This run uses the IHP SG13G2 PDK with a modified .lib file. The gates' delay, capacitance and power values were changed, so the results differ from those of the original IHP SG13G2. The other PDK files (.lef, .gds, wire RC) are unchanged.

File: src/rtl/bus_resp_pkg.sv
// bus_resp_pkg: shared types and constants for the 65C02 bus responder.
package bus_resp_pkg;
  typedef enum logic {IDLE, IO_WAIT} state_t;
  typedef enum logic {SRC_RAM, SRC_IO} src_t;
  localparam logic [7:0] IO_ABORT_DATA = 8'hFF;
  localparam logic [7:0] DEF_IO_PAGE = 8'hFE;
endpackage

File: src/rtl/bus_resp_timer.sv
// bus_resp_timer: counts I/O wait cycles and pulses o_expire in the MAX-th enabled cycle.
module bus_resp_timer #(
  parameter int unsigned MAX = 16
) (
  input  logic clk,
  input  logic rst_n,
  input  logic i_clr,
  input  logic i_en,
  output logic o_expire
);
  logic [7:0] r_cnt;
  always_ff @(posedge clk or negedge rst_n)
    if (!rst_n) r_cnt <= '0;
    else if (i_clr) r_cnt <= '0;
    else if (i_en) r_cnt <= r_cnt + 8'd1;
  // r_cnt holds the number of wait cycles already completed
  assign o_expire = i_en && (r_cnt == 8'(MAX - 1));
endmodule

File: src/rtl/bus_resp.sv
// bus_resp: 65C02 memory-side responder; zero-wait RAM plus one req/ack I/O page.
// Define BUS_RESP_TIMEOUT_EN to build the I/O timeout/abort path and io_err.
module bus_resp
  import bus_resp_pkg::*;
#(
  parameter logic [7:0]  IO_PAGE    = DEF_IO_PAGE,
  parameter int unsigned IO_TIMEOUT = 16
) (
  input  logic        clk,
  input  logic        rst_n,
  input  logic [15:0] AB,
  input  logic        WE,
  input  logic [7:0]  DO,
  output logic [7:0]  DB,
  output logic        RDY,
  output logic [15:0] ram_addr,
  output logic        ram_we,
  output logic [7:0]  ram_wdata,
  input  logic [7:0]  ram_rdata,
  output logic        io_req,
  output logic        io_we,
  output logic [7:0]  io_addr,
  output logic [7:0]  io_wdata,
  input  logic [7:0]  io_rdata,
  input  logic        io_ack,
  output logic        io_err,
  input  logic        err_clr
);
  state_t     r_state;
  src_t       r_src;
  logic [7:0] r_io_data;
  logic       r_boot;
  logic       w_io_hit;
  logic       w_expire;
  assign RDY       = (r_state == IDLE);
  assign w_io_hit  = RDY && (AB[15:8] == IO_PAGE);
  assign ram_addr  = AB;
  assign ram_wdata = DO;
  assign ram_we    = WE && RDY && !w_io_hit;
  // r_boot forces DB to zero until the first address cycle after reset
  assign DB = r_boot ? 8'h00 : (r_src == SRC_RAM) ? ram_rdata : r_io_data;
  always_ff @(posedge clk or negedge rst_n)
    if (!rst_n) begin
      r_state   <= IDLE;
      r_src     <= SRC_RAM;
      r_io_data <= '0;
      r_boot    <= 1'b1;
      io_req    <= 1'b0;
      io_we     <= 1'b0;
      io_addr   <= '0;
      io_wdata  <= '0;
    end else begin
      r_boot <= 1'b0;
      if (r_state == IDLE) begin
        if (w_io_hit) begin
          io_req   <= 1'b1;
          io_we    <= WE;
          io_addr  <= AB[7:0];
          io_wdata <= DO;
          r_state  <= IO_WAIT;
        end else r_src <= SRC_RAM;
      end else if (io_ack) begin
        io_req  <= 1'b0;
        if (!io_we) r_io_data <= io_rdata;
        r_src   <= SRC_IO;
        r_state <= IDLE;
      end else if (w_expire) begin
        io_req    <= 1'b0;
        r_io_data <= IO_ABORT_DATA;
        r_src     <= SRC_IO;
        r_state   <= IDLE;
      end
    end
`ifdef BUS_RESP_TIMEOUT_EN
  logic r_io_err;
  logic w_abort;
  bus_resp_timer #(.MAX(IO_TIMEOUT)) u_timer (
    .clk      (clk),
    .rst_n    (rst_n),
    .i_clr    (r_state == IDLE),
    .i_en     (r_state == IO_WAIT),
    .o_expire (w_expire)
  );
  // a late ack still wins over the expiring counter
  assign w_abort = (r_state == IO_WAIT) && !io_ack && w_expire;
  always_ff @(posedge clk or negedge rst_n)
    if (!rst_n) r_io_err <= 1'b0;
    else r_io_err <= w_abort || (r_io_err && !err_clr);
  assign io_err = r_io_err;
`else
  logic w_unused;
  assign w_expire = 1'b0;
  assign w_unused = err_clr;
  assign io_err   = 1'b0;
`endif
endmodule

File: config.mk
export PLATFORM = ihp-sg13g2
export DESIGN_NAME = bus_resp
export DESIGN_NICKNAME = d
export VERILOG_FILES = /design/src/rtl/bus_resp_pkg.sv /design/src/rtl/bus_resp_timer.sv /design/src/rtl/bus_resp.sv
export SDC_FILE = /design/constraint.sdc
export NUM_CORES = 1
export LEC_CHECK = 0
export BUFFER_PORTS_ARGS = -buffer_cell sg13g2_buf_2
export CAP_MARGIN = 20
export CORE_MARGIN = 20
export CORE_UTILIZATION = 40
export DETAILED_ROUTE_END_ITERATION = 16
export GPL_ROUTABILITY_DRIVEN = 0
export LIB_FILES = /design/modified/sg13g2_stdcell_typ_1p20V_25C.lib
export PLACE_DENSITY = 0.74
export SKIP_CTS_REPAIR_TIMING = 1
export SYNTH_ARGS = -nofsm -noshare
export SYNTH_HDL_FRONTEND = slang
export SYNTH_HIERARCHICAL = 1
export SYNTH_SLANG_ARGS = --single-unit
File: constraint.sdc
create_clock -name clk -period 1.3 [get_ports clk]
set_input_delay 0.13 -clock clk [delete_from_list [all_inputs] [get_ports clk]]
set_output_delay 0.13 -clock clk [all_outputs]
set_load 0.01 [all_outputs]
File: ihp-sg13g2_excerpts/config.mk
# Some lines of ihp-sg13g2/config.mk
# The design's config.mk overrides what is set with ?=.
export DONT_USE_CELLS += \
sg13g2_lgcp_1 \
sg13g2_sighold \
sg13g2_slgcp_1 \
sg13g2_dfrbp_2
export MIN_ROUTING_LAYER    ?= Metal2
export MAX_ROUTING_LAYER    ?= Metal5
File: ihp-sg13g2_excerpts/tech.lef
# Some lines of ihp-sg13g2/lef/sg13g2_tech.lef
LAYER Metal1
  TYPE ROUTING ;
  DIRECTION HORIZONTAL ;
  PITCH 0.42 ;
  WIDTH 0.16 ;
END Metal1
LAYER Metal2
  TYPE ROUTING ;
  DIRECTION VERTICAL ;
  PITCH 0.48 ;
  WIDTH 0.20 ;
END Metal2
LAYER Metal3
  TYPE ROUTING ;
  DIRECTION HORIZONTAL ;
  PITCH 0.42 ;
  WIDTH 0.20 ;
END Metal3
LAYER Metal4
  TYPE ROUTING ;
  DIRECTION VERTICAL ;
  PITCH 0.48 ;
  WIDTH 0.20 ;
END Metal4
LAYER Metal5
  TYPE ROUTING ;
  DIRECTION HORIZONTAL ;
  PITCH 0.42 ;
  WIDTH 0.20 ;
END Metal5
# Some lines of ihp-sg13g2/lef/sg13g2_stdcell.lef
SITE CoreSite
  CLASS CORE ;
  SIZE 0.48 BY 3.78 ;
END CoreSite
File: ihp-sg13g2_excerpts/setRC.tcl
# Some lines of ihp-sg13g2/setRC.tcl
# Resistance in kohm and capacitance in pF, per um of wire. Final timing uses extracted values instead.
set_layer_rc -layer Metal2 -resistance 2.53519E-03 -capacitance 1.69121E-04
set_layer_rc -layer Metal3 -resistance 1.54329E-03 -capacitance 1.82832E-04
set_layer_rc -layer Metal4 -resistance 6.31424E-04 -capacitance 1.66454E-04
set_layer_rc -layer Metal5 -resistance 6.84051E-04 -capacitance 8.57431E-05
set_wire_rc -signal -resistance 2.07259E-03 -capacitance 1.73072E-04
set_wire_rc -clock -resistance 2.48603E-03 -capacitance 1.44812E-04
File: ihp-sg13g2_excerpts/modified/cells.lib
/* modified .lib: these are not the original PDK's values */
/* Excerpt of the modified library that the flow read. It holds, for a selection of cell families,
   the type with the most total area after synthesis. It also covers part of the worst setup path
   after synthesis. Some of that path's arcs have their delay table, with only the index points near
   the path's slews and loads. Of an arc's conditions, only those that set its delay on the path are
   kept. Further tables are examples, with their first few index points only. Other cells,
   attributes and tables are omitted. */
/* /design/modified/sg13g2_stdcell_typ_1p20V_25C.lib (modified) */
library (sg13g2_stdcell_typ_1p20V_25C) {
  delay_model : table_lookup;
  capacitive_load_unit (1,pf);
  leakage_power_unit : "1pW";
  time_unit : "1ns";
  voltage_unit : "1V";
  nom_voltage : 1.2;
  power_lut_template (POWER_7x7ds1) {
    variable_1 : input_transition_time;
    variable_2 : total_output_net_capacitance;
  }
  lu_table_template (TIMING_DELAY_7x7ds1) {
    variable_1 : input_net_transition;
    variable_2 : total_output_net_capacitance;
  }
  power_lut_template (passive_POWER_7x1ds1) {
    variable_1 : input_transition_time;
  }
  cell (sg13g2_a21o_1) {
    area : 12.7008;
    cell_leakage_power : 88.6458;
    pin (X) {
      direction : "output";
      function : "((A1*A2)+B1)";
      max_capacitance : 0.3;
      timing () {
        related_pin : "A1";
        timing_sense : positive_unate;
        timing_type : combinational;
        cell_rise (TIMING_DELAY_7x7ds1) {
          index_1 ("0.0186, 0.0966");
          index_2 ("0.001, 0.0234");
          values ( \
            "0.0944994, 0.177208", \
            "0.136472, 0.219327" \
          );
        }
      }
    }
    pin (A1) {
      direction : "input";
      capacitance : 0.00228277;
    }
    pin (A2) {
      direction : "input";
      capacitance : 0.00235817;
    }
    pin (B1) {
      direction : "input";
      capacitance : 0.00221057;
    }
  }
  cell (sg13g2_and2_1) {
    area : 9.072;
    cell_leakage_power : 53.6679;
    pin (X) {
      direction : "output";
      function : "(A*B)";
      max_capacitance : 0.3;
      timing () {
        related_pin : "A";
        timing_sense : positive_unate;
        timing_type : combinational;
        cell_rise (TIMING_DELAY_7x7ds1) {
          index_1 ("0.0186, 0.0966, 0.174");
          index_2 ("0.001, 0.0234");
          values ( \
            "0.078894, 0.160748", \
            "0.1172, 0.200212", \
            "0.142337, 0.226332" \
          );
        }
      }
    }
    pin (A) {
      direction : "input";
      capacitance : 0.00259341;
    }
    pin (B) {
      direction : "input";
      capacitance : 0.00258684;
    }
  }
  cell (sg13g2_buf_1) {
    area : 7.2576;
    cell_leakage_power : 48.5395;
    pin (X) {
      direction : "output";
      function : "A";
      max_capacitance : 0.3;
      internal_power () {
        related_pin : "A";
        rise_power (POWER_7x7ds1) {
          index_1 ("0.0186, 0.0966, 0.174");
          index_2 ("0.001, 0.0234, 0.039");
          values ( \
            "0.00565728, 0.00606318, 0.00605275", \
            "0.00538862, 0.00572132, 0.00579735", \
            "0.00542623, 0.00567029, 0.00567883" \
          );
        }
      }
    }
    pin (A) {
      direction : "input";
      capacitance : 0.00262553;
    }
  }
  cell (sg13g2_buf_16) {
    area : 45.36;
    pin (X) {
      direction : "output";
      function : "A";
      max_capacitance : 4.8;
      timing () {
        related_pin : "A";
        timing_sense : positive_unate;
        timing_type : combinational;
        cell_fall (TIMING_DELAY_7x7ds1) {
          index_1 ("0.0186, 0.0966");
          index_2 ("0.001, 0.3744, 0.624");
          values ( \
            "0.0978405, 0.200818, 0.256234", \
            "0.155243, 0.260226, 0.315506" \
          );
        }
      }
    }
    pin (A) {
      direction : "input";
      capacitance : 0.0197779;
    }
  }
  cell (sg13g2_buf_8) {
    area : 23.5872;
    pin (X) {
      direction : "output";
      function : "A";
      max_capacitance : 2.4;
      timing () {
        related_pin : "A";
        timing_sense : positive_unate;
        timing_type : combinational;
        cell_fall (TIMING_DELAY_7x7ds1) {
          index_1 ("0.0186, 0.0966");
          index_2 ("0.001, 0.1872, 0.312");
          values ( \
            "0.0977132, 0.199305, 0.254668", \
            "0.155307, 0.258774, 0.31423" \
          );
        }
      }
    }
    pin (A) {
      direction : "input";
      capacitance : 0.0099363;
    }
  }
  cell (sg13g2_dfrbpq_1) {
    area : 48.9888;
    cell_leakage_power : 229.732;
    pin (Q) {
      direction : "output";
      function : "IQ";
      max_capacitance : 0.3;
      timing () {
        related_pin : "CLK";
        timing_sense : non_unate;
        timing_type : rising_edge;
        cell_fall (TIMING_DELAY_7x7ds1) {
          index_1 ("0.0186, 0.0966, 0.174");
          index_2 ("0.001, 0.0234");
          values ( \
            "0.21137, 0.286492", \
            "0.262895, 0.338189", \
            "0.297532, 0.372787" \
          );
        }
      }
    }
    pin (CLK) {
      direction : "input";
      capacitance : 0.0026035;
      internal_power () {
        rise_power (passive_POWER_7x1ds1) {
          index_1 ("0.0186, 0.0966");
          values ( \
            "0.00673855, 0.0065029" \
          );
        }
      }
    }
    pin (D) {
      direction : "input";
      capacitance : 0.00133444;
    }
    pin (RESET_B) {
      direction : "input";
      capacitance : 0.00478146;
    }
    ff (IQ,IQN) {
      clear : "RESET_B'";
      clocked_on : "CLK";
      next_state : "D";
    }
  }
  cell (sg13g2_inv_1) {
    area : 5.4432;
    cell_leakage_power : 40.322;
    pin (Y) {
      direction : "output";
      function : "!(A)";
      max_capacitance : 0.3;
      timing () {
        related_pin : "A";
        timing_sense : negative_unate;
        timing_type : combinational;
        cell_rise (TIMING_DELAY_7x7ds1) {
          index_1 ("0.0186, 0.0966, 0.174");
          index_2 ("0.001, 0.0234");
          values ( \
            "0.0306414, 0.126496", \
            "0.0593518, 0.189795", \
            "0.0736944, 0.239935" \
          );
        }
      }
    }
    pin (A) {
      direction : "input";
      capacitance : 0.00324022;
    }
  }
  cell (sg13g2_mux2_1) {
    area : 18.144;
    cell_leakage_power : 123.169;
    pin (X) {
      direction : "output";
      function : "(!S*A0)+(S*A1)";
      max_capacitance : 0.3;
      timing () {
        related_pin : "S";
        timing_sense : negative_unate;
        timing_type : combinational;
        when : "(A0 * !A1)";
        cell_rise (TIMING_DELAY_7x7ds1) {
          index_1 ("0.0186, 0.0966");
          index_2 ("0.001, 0.0234, 0.039");
          values ( \
            "0.132896, 0.212525, 0.26276", \
            "0.171192, 0.25094, 0.301192" \
          );
        }
      }
      internal_power () {
        related_pin : "S";
        rise_power (POWER_7x7ds1) {
          index_1 ("0.0186, 0.0966, 0.174");
          index_2 ("0.001, 0.0234, 0.039");
          values ( \
            "0.00499222, 0.00520155, 0.00521668", \
            "0.00494199, 0.0051407, 0.00517282", \
            "0.00492483, 0.0050846, 0.00511848" \
          );
        }
      }
    }
    pin (A0) {
      direction : "input";
      capacitance : 0.00330885;
    }
    pin (A1) {
      direction : "input";
      capacitance : 0.00343269;
    }
    pin (S) {
      direction : "input";
      capacitance : 0.00600987;
    }
  }
  cell (sg13g2_nand2_1) {
    area : 7.2576;
    cell_leakage_power : 38.1854;
    pin (Y) {
      direction : "output";
      function : "!(A*B)";
      max_capacitance : 0.3;
    }
    pin (A) {
      direction : "input";
      capacitance : 0.00277049;
    }
    pin (B) {
      direction : "input";
      capacitance : 0.002859;
    }
  }
  cell (sg13g2_nand2b_2) {
    area : 14.5152;
    pin (Y) {
      direction : "output";
      function : "!(!A_N*B)";
      max_capacitance : 0.6;
      timing () {
        related_pin : "A_N";
        timing_sense : positive_unate;
        timing_type : combinational;
        cell_fall (TIMING_DELAY_7x7ds1) {
          index_1 ("0.0186, 0.0966");
          index_2 ("0.001, 0.0468");
          values ( \
            "0.120425, 0.269173", \
            "0.175013, 0.324082" \
          );
        }
      }
    }
    pin (A_N) {
      direction : "input";
      capacitance : 0.00211169;
    }
    pin (B) {
      direction : "input";
      capacitance : 0.00539103;
    }
  }
  cell (sg13g2_nor4_1) {
    area : 10.8864;
    cell_leakage_power : 37.9095;
    pin (Y) {
      direction : "output";
      function : "!(A+B+C+D)";
      max_capacitance : 0.3;
      timing () {
        related_pin : "A";
        timing_sense : negative_unate;
        timing_type : combinational;
        cell_rise (TIMING_DELAY_7x7ds1) {
          index_1 ("0.0186, 0.0966, 0.174");
          index_2 ("0.001, 0.0234, 0.039");
          values ( \
            "0.120505, 0.397906, 0.588609", \
            "0.146807, 0.42502, 0.616205", \
            "0.164332, 0.445101, 0.636665" \
          );
        }
      }
    }
    pin (A) {
      direction : "input";
      capacitance : 0.0035841;
    }
    pin (B) {
      direction : "input";
      capacitance : 0.0036036;
    }
    pin (C) {
      direction : "input";
      capacitance : 0.0035668;
    }
    pin (D) {
      direction : "input";
      capacitance : 0.00339911;
    }
  }
  cell (sg13g2_o21ai_1) {
    area : 9.072;
    cell_leakage_power : 81.0496;
    pin (Y) {
      direction : "output";
      function : "!((A1+A2)*B1)";
      max_capacitance : 0.3;
      timing () {
        related_pin : "A1";
        timing_sense : negative_unate;
        timing_type : combinational;
        cell_rise (TIMING_DELAY_7x7ds1) {
          index_1 ("0.0186, 0.0966");
          index_2 ("0.001, 0.0234, 0.039");
          values ( \
            "0.0695152, 0.232572, 0.344223", \
            "0.0991622, 0.266273, 0.378219" \
          );
        }
      }
    }
    pin (A1) {
      direction : "input";
      capacitance : 0.00428187;
    }
    pin (A2) {
      direction : "input";
      capacitance : 0.00424256;
    }
    pin (B1) {
      direction : "input";
      capacitance : 0.00407623;
    }
  }
  cell (sg13g2_or4_1) {
    area : 14.5152;
    cell_leakage_power : 55.849;
    pin (X) {
      direction : "output";
      function : "(A+B+C+D)";
      max_capacitance : 0.3;
      timing () {
        related_pin : "B";
        timing_sense : positive_unate;
        timing_type : combinational;
        cell_fall (TIMING_DELAY_7x7ds1) {
          index_1 ("0.0186, 0.0966, 0.174");
          index_2 ("0.001, 0.0234, 0.039");
          values ( \
            "0.242975, 0.359466, 0.414723", \
            "0.27852, 0.395221, 0.450721", \
            "0.30506, 0.422578, 0.478393" \
          );
        }
      }
    }
    pin (A) {
      direction : "input";
      capacitance : 0.00295015;
    }
    pin (B) {
      direction : "input";
      capacitance : 0.00284675;
    }
    pin (C) {
      direction : "input";
      capacitance : 0.0028094;
    }
    pin (D) {
      direction : "input";
      capacitance : 0.00271581;
    }
  }
  cell (sg13g2_tiehi) {
    area : 7.2576;
    cell_leakage_power : 38.3236;
    pin (L_HI) {
      direction : "output";
      function : "1";
    }
  }
}
# results with the modified .lib
After elaboration in Yosys (flattened, before gate mapping)
Cells that the tools add are included.
Widths: inputs -> output; s select.
{"block": "totals", "regBits": 29, "inputBits": 45, "word_cells": 35}
{"block": "classes", "eq_ne": 3, "n_mux": 13, "bitwise": 2, "reduce_logical": 9}
{"op": "$mux 8", "count": 4}
{"op": "$mux 1", "count": 9}
{"op": "$eq 8x8->1 const B", "count": 1}
{"op": "$reduce_and 2->1", "count": 3}
{"op": "$ne 2x2->1 const B", "count": 2}
{"op": "$logic_and 1x1->1", "count": 3}
{"op": "$reduce_and 3->1", "count": 1}
{"op": "$not 1->1", "count": 2}
{"op": "$reduce_bool 2->1", "count": 1}
{"op": "$logic_not 1->1", "count": 1}

Depth between registers and ports, before layout
{"block": "logic_depth", "ltp_word": 4, "depth_mapped": 5, "ltp_nobuf": 3}

Worst setup path after synthesis
Ideal clock, no wire load.
{"block": "synth_path", "path_type": "register -> register", "start": "register r_state", "end": "register io_addr[0]", "setup_time_ps": 164, "arrival_time_ps": 1165, "t_required_ps": 1136, "setup_slack_ps": -29, "stages_incl_launch_ff": 6, "period_less_slack_ps": 1329, "path_cell_list": "dfrbpq_1 > nand2b_2 > or4_1 > buf_8 > buf_16 > mux2_1"}
{"block": "synth_between", "elab_chain_cells": 3}
{"item": "from (decl)", "line": "bus_resp.sv:29", "text": "state_t r_state;"}
{"item": "from (signal assigned)", "line": "bus_resp.sv:44", "text": "r_state <= IDLE;"}
{"item": "from (signal assigned)", "line": "bus_resp.sv:60", "text": "r_state <= IO_WAIT;"}
{"item": "from (signal assigned)", "line": "bus_resp.sv:66", "text": "r_state <= IDLE;"}
{"item": "$not 1->1 (no line) *"}
{"item": "$logic_and 1x1->1", "line": "bus_resp.sv:36", "text": "assign w_io_hit = RDY && (AB[15:8] == IO_PAGE);"}
{"item": "$reduce_and 2->1 (no line) *"}
{"item": "to (signal assigned)", "line": "bus_resp.sv:58", "text": "io_addr <= AB[7:0];"}
{"item": "to (decl)", "line": "bus_resp.sv:22", "text": "output logic [7:0] io_addr,"}
Mark *: on every way between the ends. The rest lies on a longest branch, timed or not.
A chain may end at the register's enable or synchronous reset.

Worst setup path after layout
{"block": "layout_path", "start": "register r_state", "end": "output ram_we"}
{"block": "layout_between", "elab_chain_cells": 4, "word_cells_on_any_way": 5, "classes_between": "bitwise (1); reduce/logical (4)"}
{"item": "$not 1->1 (no line) *"}
{"item": "$logic_and 1x1->1", "line": "bus_resp.sv:36"}
{"item": "$logic_not 1->1", "line": "bus_resp.sv:39", "text": "assign ram_we = WE && RDY && !w_io_hit;"}
{"item": "$logic_and 1x1->1 *", "line": "bus_resp.sv:39"}
{"item": "to (decl)", "line": "bus_resp.sv:17", "text": "output logic ram_we,"}
Marks and branches as above.

Use of the excerpt's cells after synthesis
{"lib_cell": "dfrbpq_1", "count": 29, "area_um2": 1420.7}
{"lib_cell": "mux2_1", "count": 24, "area_um2": 435.5}
{"lib_cell": "buf_1", "count": 26, "area_um2": 188.7}
{"lib_cell": "and2_1", "count": 8, "area_um2": 72.6}
{"lib_cell": "buf_16", "count": 1, "area_um2": 45.4}
{"lib_cell": "buf_8", "count": 1, "area_um2": 23.6}
{"lib_cell": "nand2_1", "count": 2, "area_um2": 14.5}
{"lib_cell": "nand2b_2", "count": 1, "area_um2": 14.5}
{"lib_cell": "or4_1", "count": 1, "area_um2": 14.5}
{"lib_cell": "a21o_1", "count": 1, "area_um2": 12.7}
{"lib_cell": "inv_1", "count": 2, "area_um2": 10.9}
{"lib_cell": "nor4_1", "count": 1, "area_um2": 10.9}
{"lib_cell": "o21ai_1", "count": 1, "area_um2": 9.1}
{"lib_cell": "tiehi", "count": 1, "area_um2": 7.3}
{"lib_cell": "types not in the excerpt (7)", "count": 15, "area_um2": 235.8}
{"lib_cell": "total", "count": 114, "area_um2": 2516.5}

Worst setup path after synthesis, arc by arc
Ideal clock, no wire load.
{"block": "synth_launch", "path_type": "register -> register", "launch_clock_arrival_ns": 0.0000}
{"lib_cell": "dfrbpq_1", "arc": "CLK -> Q", "edge_in_out": "rise -> fall", "in_slew_ns": 0.0000, "fanout": 3, "output_load_pF": 0.0080, "arc_delay_ns": 0.2226, "t_out_ns": 0.2226}
{"lib_cell": "nand2b_2", "arc": "A_N -> Y", "edge_in_out": "fall -> fall", "in_slew_ns": 0.0474, "fanout": 2, "output_load_pF": 0.0064, "arc_delay_ns": 0.1582, "t_out_ns": 0.3808}
{"lib_cell": "or4_1", "arc": "B -> X", "edge_in_out": "fall -> fall", "in_slew_ns": 0.0513, "fanout": 1, "output_load_pF": 0.0098, "arc_delay_ns": 0.3035, "t_out_ns": 0.6843}
{"lib_cell": "buf_8", "arc": "A -> X", "edge_in_out": "fall -> fall", "in_slew_ns": 0.0854, "fanout": 10, "output_load_pF": 0.0730, "arc_delay_ns": 0.1869, "t_out_ns": 0.8712}
{"lib_cell": "buf_16", "arc": "A -> X", "edge_in_out": "fall -> fall", "in_slew_ns": 0.0685, "fanout": 10, "output_load_pF": 0.0507, "arc_delay_ns": 0.1484, "t_out_ns": 1.0196}
{"lib_cell": "mux2_1", "arc": "S -> X", "edge_in_out": "fall -> rise", "in_slew_ns": 0.0418, "fanout": 1, "output_load_pF": 0.0013, "arc_delay_ns": 0.1455, "t_out_ns": 1.1651}
{"block": "synth_path_end", "arrival_time_ns": 1.1651, "t_required_ns": 1.1358, "setup_slack_ns": -0.0293}

# results with the modified .lib
==> out/results.tsv <==
stage	metric	value	unit
worst_setup_path	FF-to-FF End	io_wdata[2]	
power	Pleak	0.103	uW
logic_synthesis	top post-synthesis cells by area	dfrbpq_1 (56%), mux2_1 (17%), buf_1 (7.5%)	
sta	Final TNS setup	-4280	ps
logic_synthesis	Synth top area share	56.5	%
floorplan	Tap Cells	0	
floorplan	Initial Utilization	42.3	%
worst_setup_path	CP Max Fanout	3	
logic_synthesis	commonest cells in the netlist	dfrbpq_1 (29), buf_1 (26), mux2_1 (24)	
worst_setup_path	Buf/Inv on CP	2	
sta	Hold Fails Final Rpt	0	
drt	WL/cell	30.1	um
worst_setup_path	worst r2r src	r_state	
global_routing	largest net degree at the start of global routing	9	
worst_setup_path	CP delay by family, top	simple AND/OR/NAND/NOR gates	
sta	Peak Freq	584	MHz
worst_setup_path	Crit path arrival time	1580	ps
sta	max-fanout violation count	0	
logic_synthesis	Syn Area/Cell	22.1	um^2
worst_setup_path	crit-path cells	nand2b_2 -> or4_1 -> buf_8 -> and3_1 -> buf_2	
logic_synthesis	sequential fraction of the synthesis area	56.5	%
logic_synthesis	#FFs+latches synth	29	
worst_hold_path	Hold Path Class	input port to flip-flop	
sta	final worst slack	-412	ps
worst_setup_path	WP depth	5	
cts	Clock Latency Late Sink	370	ps
floorplan	Die Wd	119	um
flow_run	MaxCap Viol Count	0	
logic_synthesis	count of different cell masters after synthesis	21	
global_routing	GRT overflow	0	
global_routing	vias in the first global route	1171	
cts	Root Buffer	buf_4	
floorplan	Die ar.	0.0142	mm^2
layout	post-layout util	61.7	%
logic_synthesis	Syn. warnings	3	
floorplan	I/O Pins	98	
sta	RSZ-0062 raised after global routing	yes	
cts	CTS tree	built	
drt	1st-iter DRT viols	55	
worst_setup_path	required time of the critical path	1170	ps
cts	clk slew on worst S/H paths	60	ps
drt	Final ANT Viol Nets	0	
worst_setup_path	Setup CP Type	flip-flop to primary output	
drt	Routed Wire Length	6.55	mm
power	Pwr Total	1550	uW
drt	via count	1099	
layout	fraction of layout instances using a drive strength above 1	56.9	%
drt	drt drc	0	
drt	DRT Pass-1 Iters	4	
outcome	failing checks	setup timing	
sta	Final Skew	2.23	ps
layout	post-route cell area	0.00367	mm^2
floorplan	Die H	119	um
logic_synthesis	area leader, netlist	dfrbpq_1	
worst_setup_path	Slowest cell on crit path	or4_1	
placement	IO buf count	95	
worst_setup_path	Crit. End Element	primary output	
global_routing	first-pass GRT wire length	8.94	mm
worst_setup_path	critical path launch point type	flip-flop	
layout	Fillers	304	
floorplan	core area	0.00595	mm^2
layout	diode count	0	
cts	CTS H-tree lvls	3	
logic_synthesis	Main synth FF type	dfrbpq_1	
global_routing	gr usage total	6.21	%
logic_synthesis	Mapped Cells	114	
sta	final critical path time including I/O delays and setup	1710	ps
worst_setup_path	CP max stage delay	350	ps
placement	Post-DP HPWL	5.38	mm
placement	DP Area	0.00327	mm^2
cts	Inserted Clock Buffers	9	
layout	area grow syn2layout	46.0	%
sta	Final Cycle Share	132	%
drt	vias per cell	5.04	
logic_synthesis	Post-Syn Area	0.00252	mm^2
cts	Max Buffers Root-to-Sink	2	
sta	fin. max-slew vios	0	
sta	hold slack	27.7	ps
cts	clk sinks	29	
logic_synthesis	top-count cell post-synth	dfrbpq_1	
global_routing	antenna violations before repair	0	
sta	setup violation total in the final timing report	27	
power	Pwr per Cell Area	422	mW/mm^2
worst_setup_path	Register-to-Register Path Depth	5	
worst_setup_path	worst setup path start	r_state	
sta	max_slew headroom	89.1	%
worst_setup_path	reg2reg setup slack	-260	ps
sta	slew of the pin with the lowest slew margin	272	ps
power	peak supply drop	2.87	mV
outcome	status	finished with violations	
floorplan	# rows	20	
logic_synthesis	Mapped Nets	159	
worst_setup_path	CP endpoint	ram_we	
layout	fin nets	262	
layout make-up:
cell class	count	area, um^2	share of cell area [%]
inverter	2	10.9	0.296
sequential	29	1420	38.8
tie	2	14.5	0.395
multi-input combinational	53	813	22.1
timing repair buffer	120	1260	34.3
clock buffer	12	152	4.15
flip-flops by register name (all words and copies together) (netlist names):
register,count
io_addr,8
io_wdata,8
r_io_data,8
io_req,1
io_we,1
r_boot,1
r_src,1
r_state,1
routing by layer:
metal | global-route usage (%) | wire length [um] | vias to the layer above | share of wire (%)
Metal5 | 0 | 0 | - | 0
Metal4 | 0 | 26 | 0 | 0.40
Metal3 | 8.61 | 2510 | 8 | 38
Metal2 | 17.4 | 4020 | 500 | 61
Metal1 | - | - | 591 | -
power by group:
group,switching (uW),internal (uW)
Sequential,30.8,799
Combinational,103,136
Clock,209,273
Total,343,1210
how the worst min path moves through the flow:
stage | startpoint | cells after the start | end
floorplan | io_ack | 1 | r_state
global placement | io_ack | 2 | r_state
detailed placement | io_ack | 2 | r_state
CTS | io_ack | 2 | r_state
global route | io_rdata[2] | 2 | r_io_data[2]
finish | io_rdata[7] | 2 | r_io_data[7]
placed cells by master, fill, tap and decap left out:
cell,netlist,layout
o21ai_1,1,1
buf_8,1,6
tiehi,1,1
mux2_2,9,9
dfrbpq_2,0,2
dlygate4sd3_1,0,12
mux2_1,24,24
dfrbpq_1,29,27
buf_4,0,10
buf_2,0,96
nor2_1,1,1
nand2b_2,1,1
and3_1,1,1
and2_1,8,8
nor4_1,1,1
or4_1,1,1
tielo,1,1
a22oi_1,1,1
a21o_1,1,1
nand2b_1,1,1
nand2_1,2,2
buf_1,26,8
nand3_1,1,1
inv_1,2,2
metrics by stage:
| stage | std cells | setup slack (ps) |
|---|---|---|
| after floorplan | 114 | 26.5 |
| after global placement | 190 | -2.13 |
| after detailed placement | 190 | -66.0 |
| after CTS | 202 | -399 |
| after global routing | 218 | -519 |
| final | 218 | -412 |
cells by family after synthesis:
kind of cell	Yosys count	synth area share, %
muxes	33	24.4
buffers and inverters	30	10.7
DFF	29	56.5
and+or+nand+nor	17	6.56
AOI/OAI and AO/OA	3	1.30
other	2	0.577
worst reg2reg max path, stage by stage (launching register included):
cell and delay (ps):
dfrbpq_2 270, nand2b_2 170, or4_1 350, buf_8 180, buf_1 210, mux2_2 210
(Power assumes the default switching activity.)
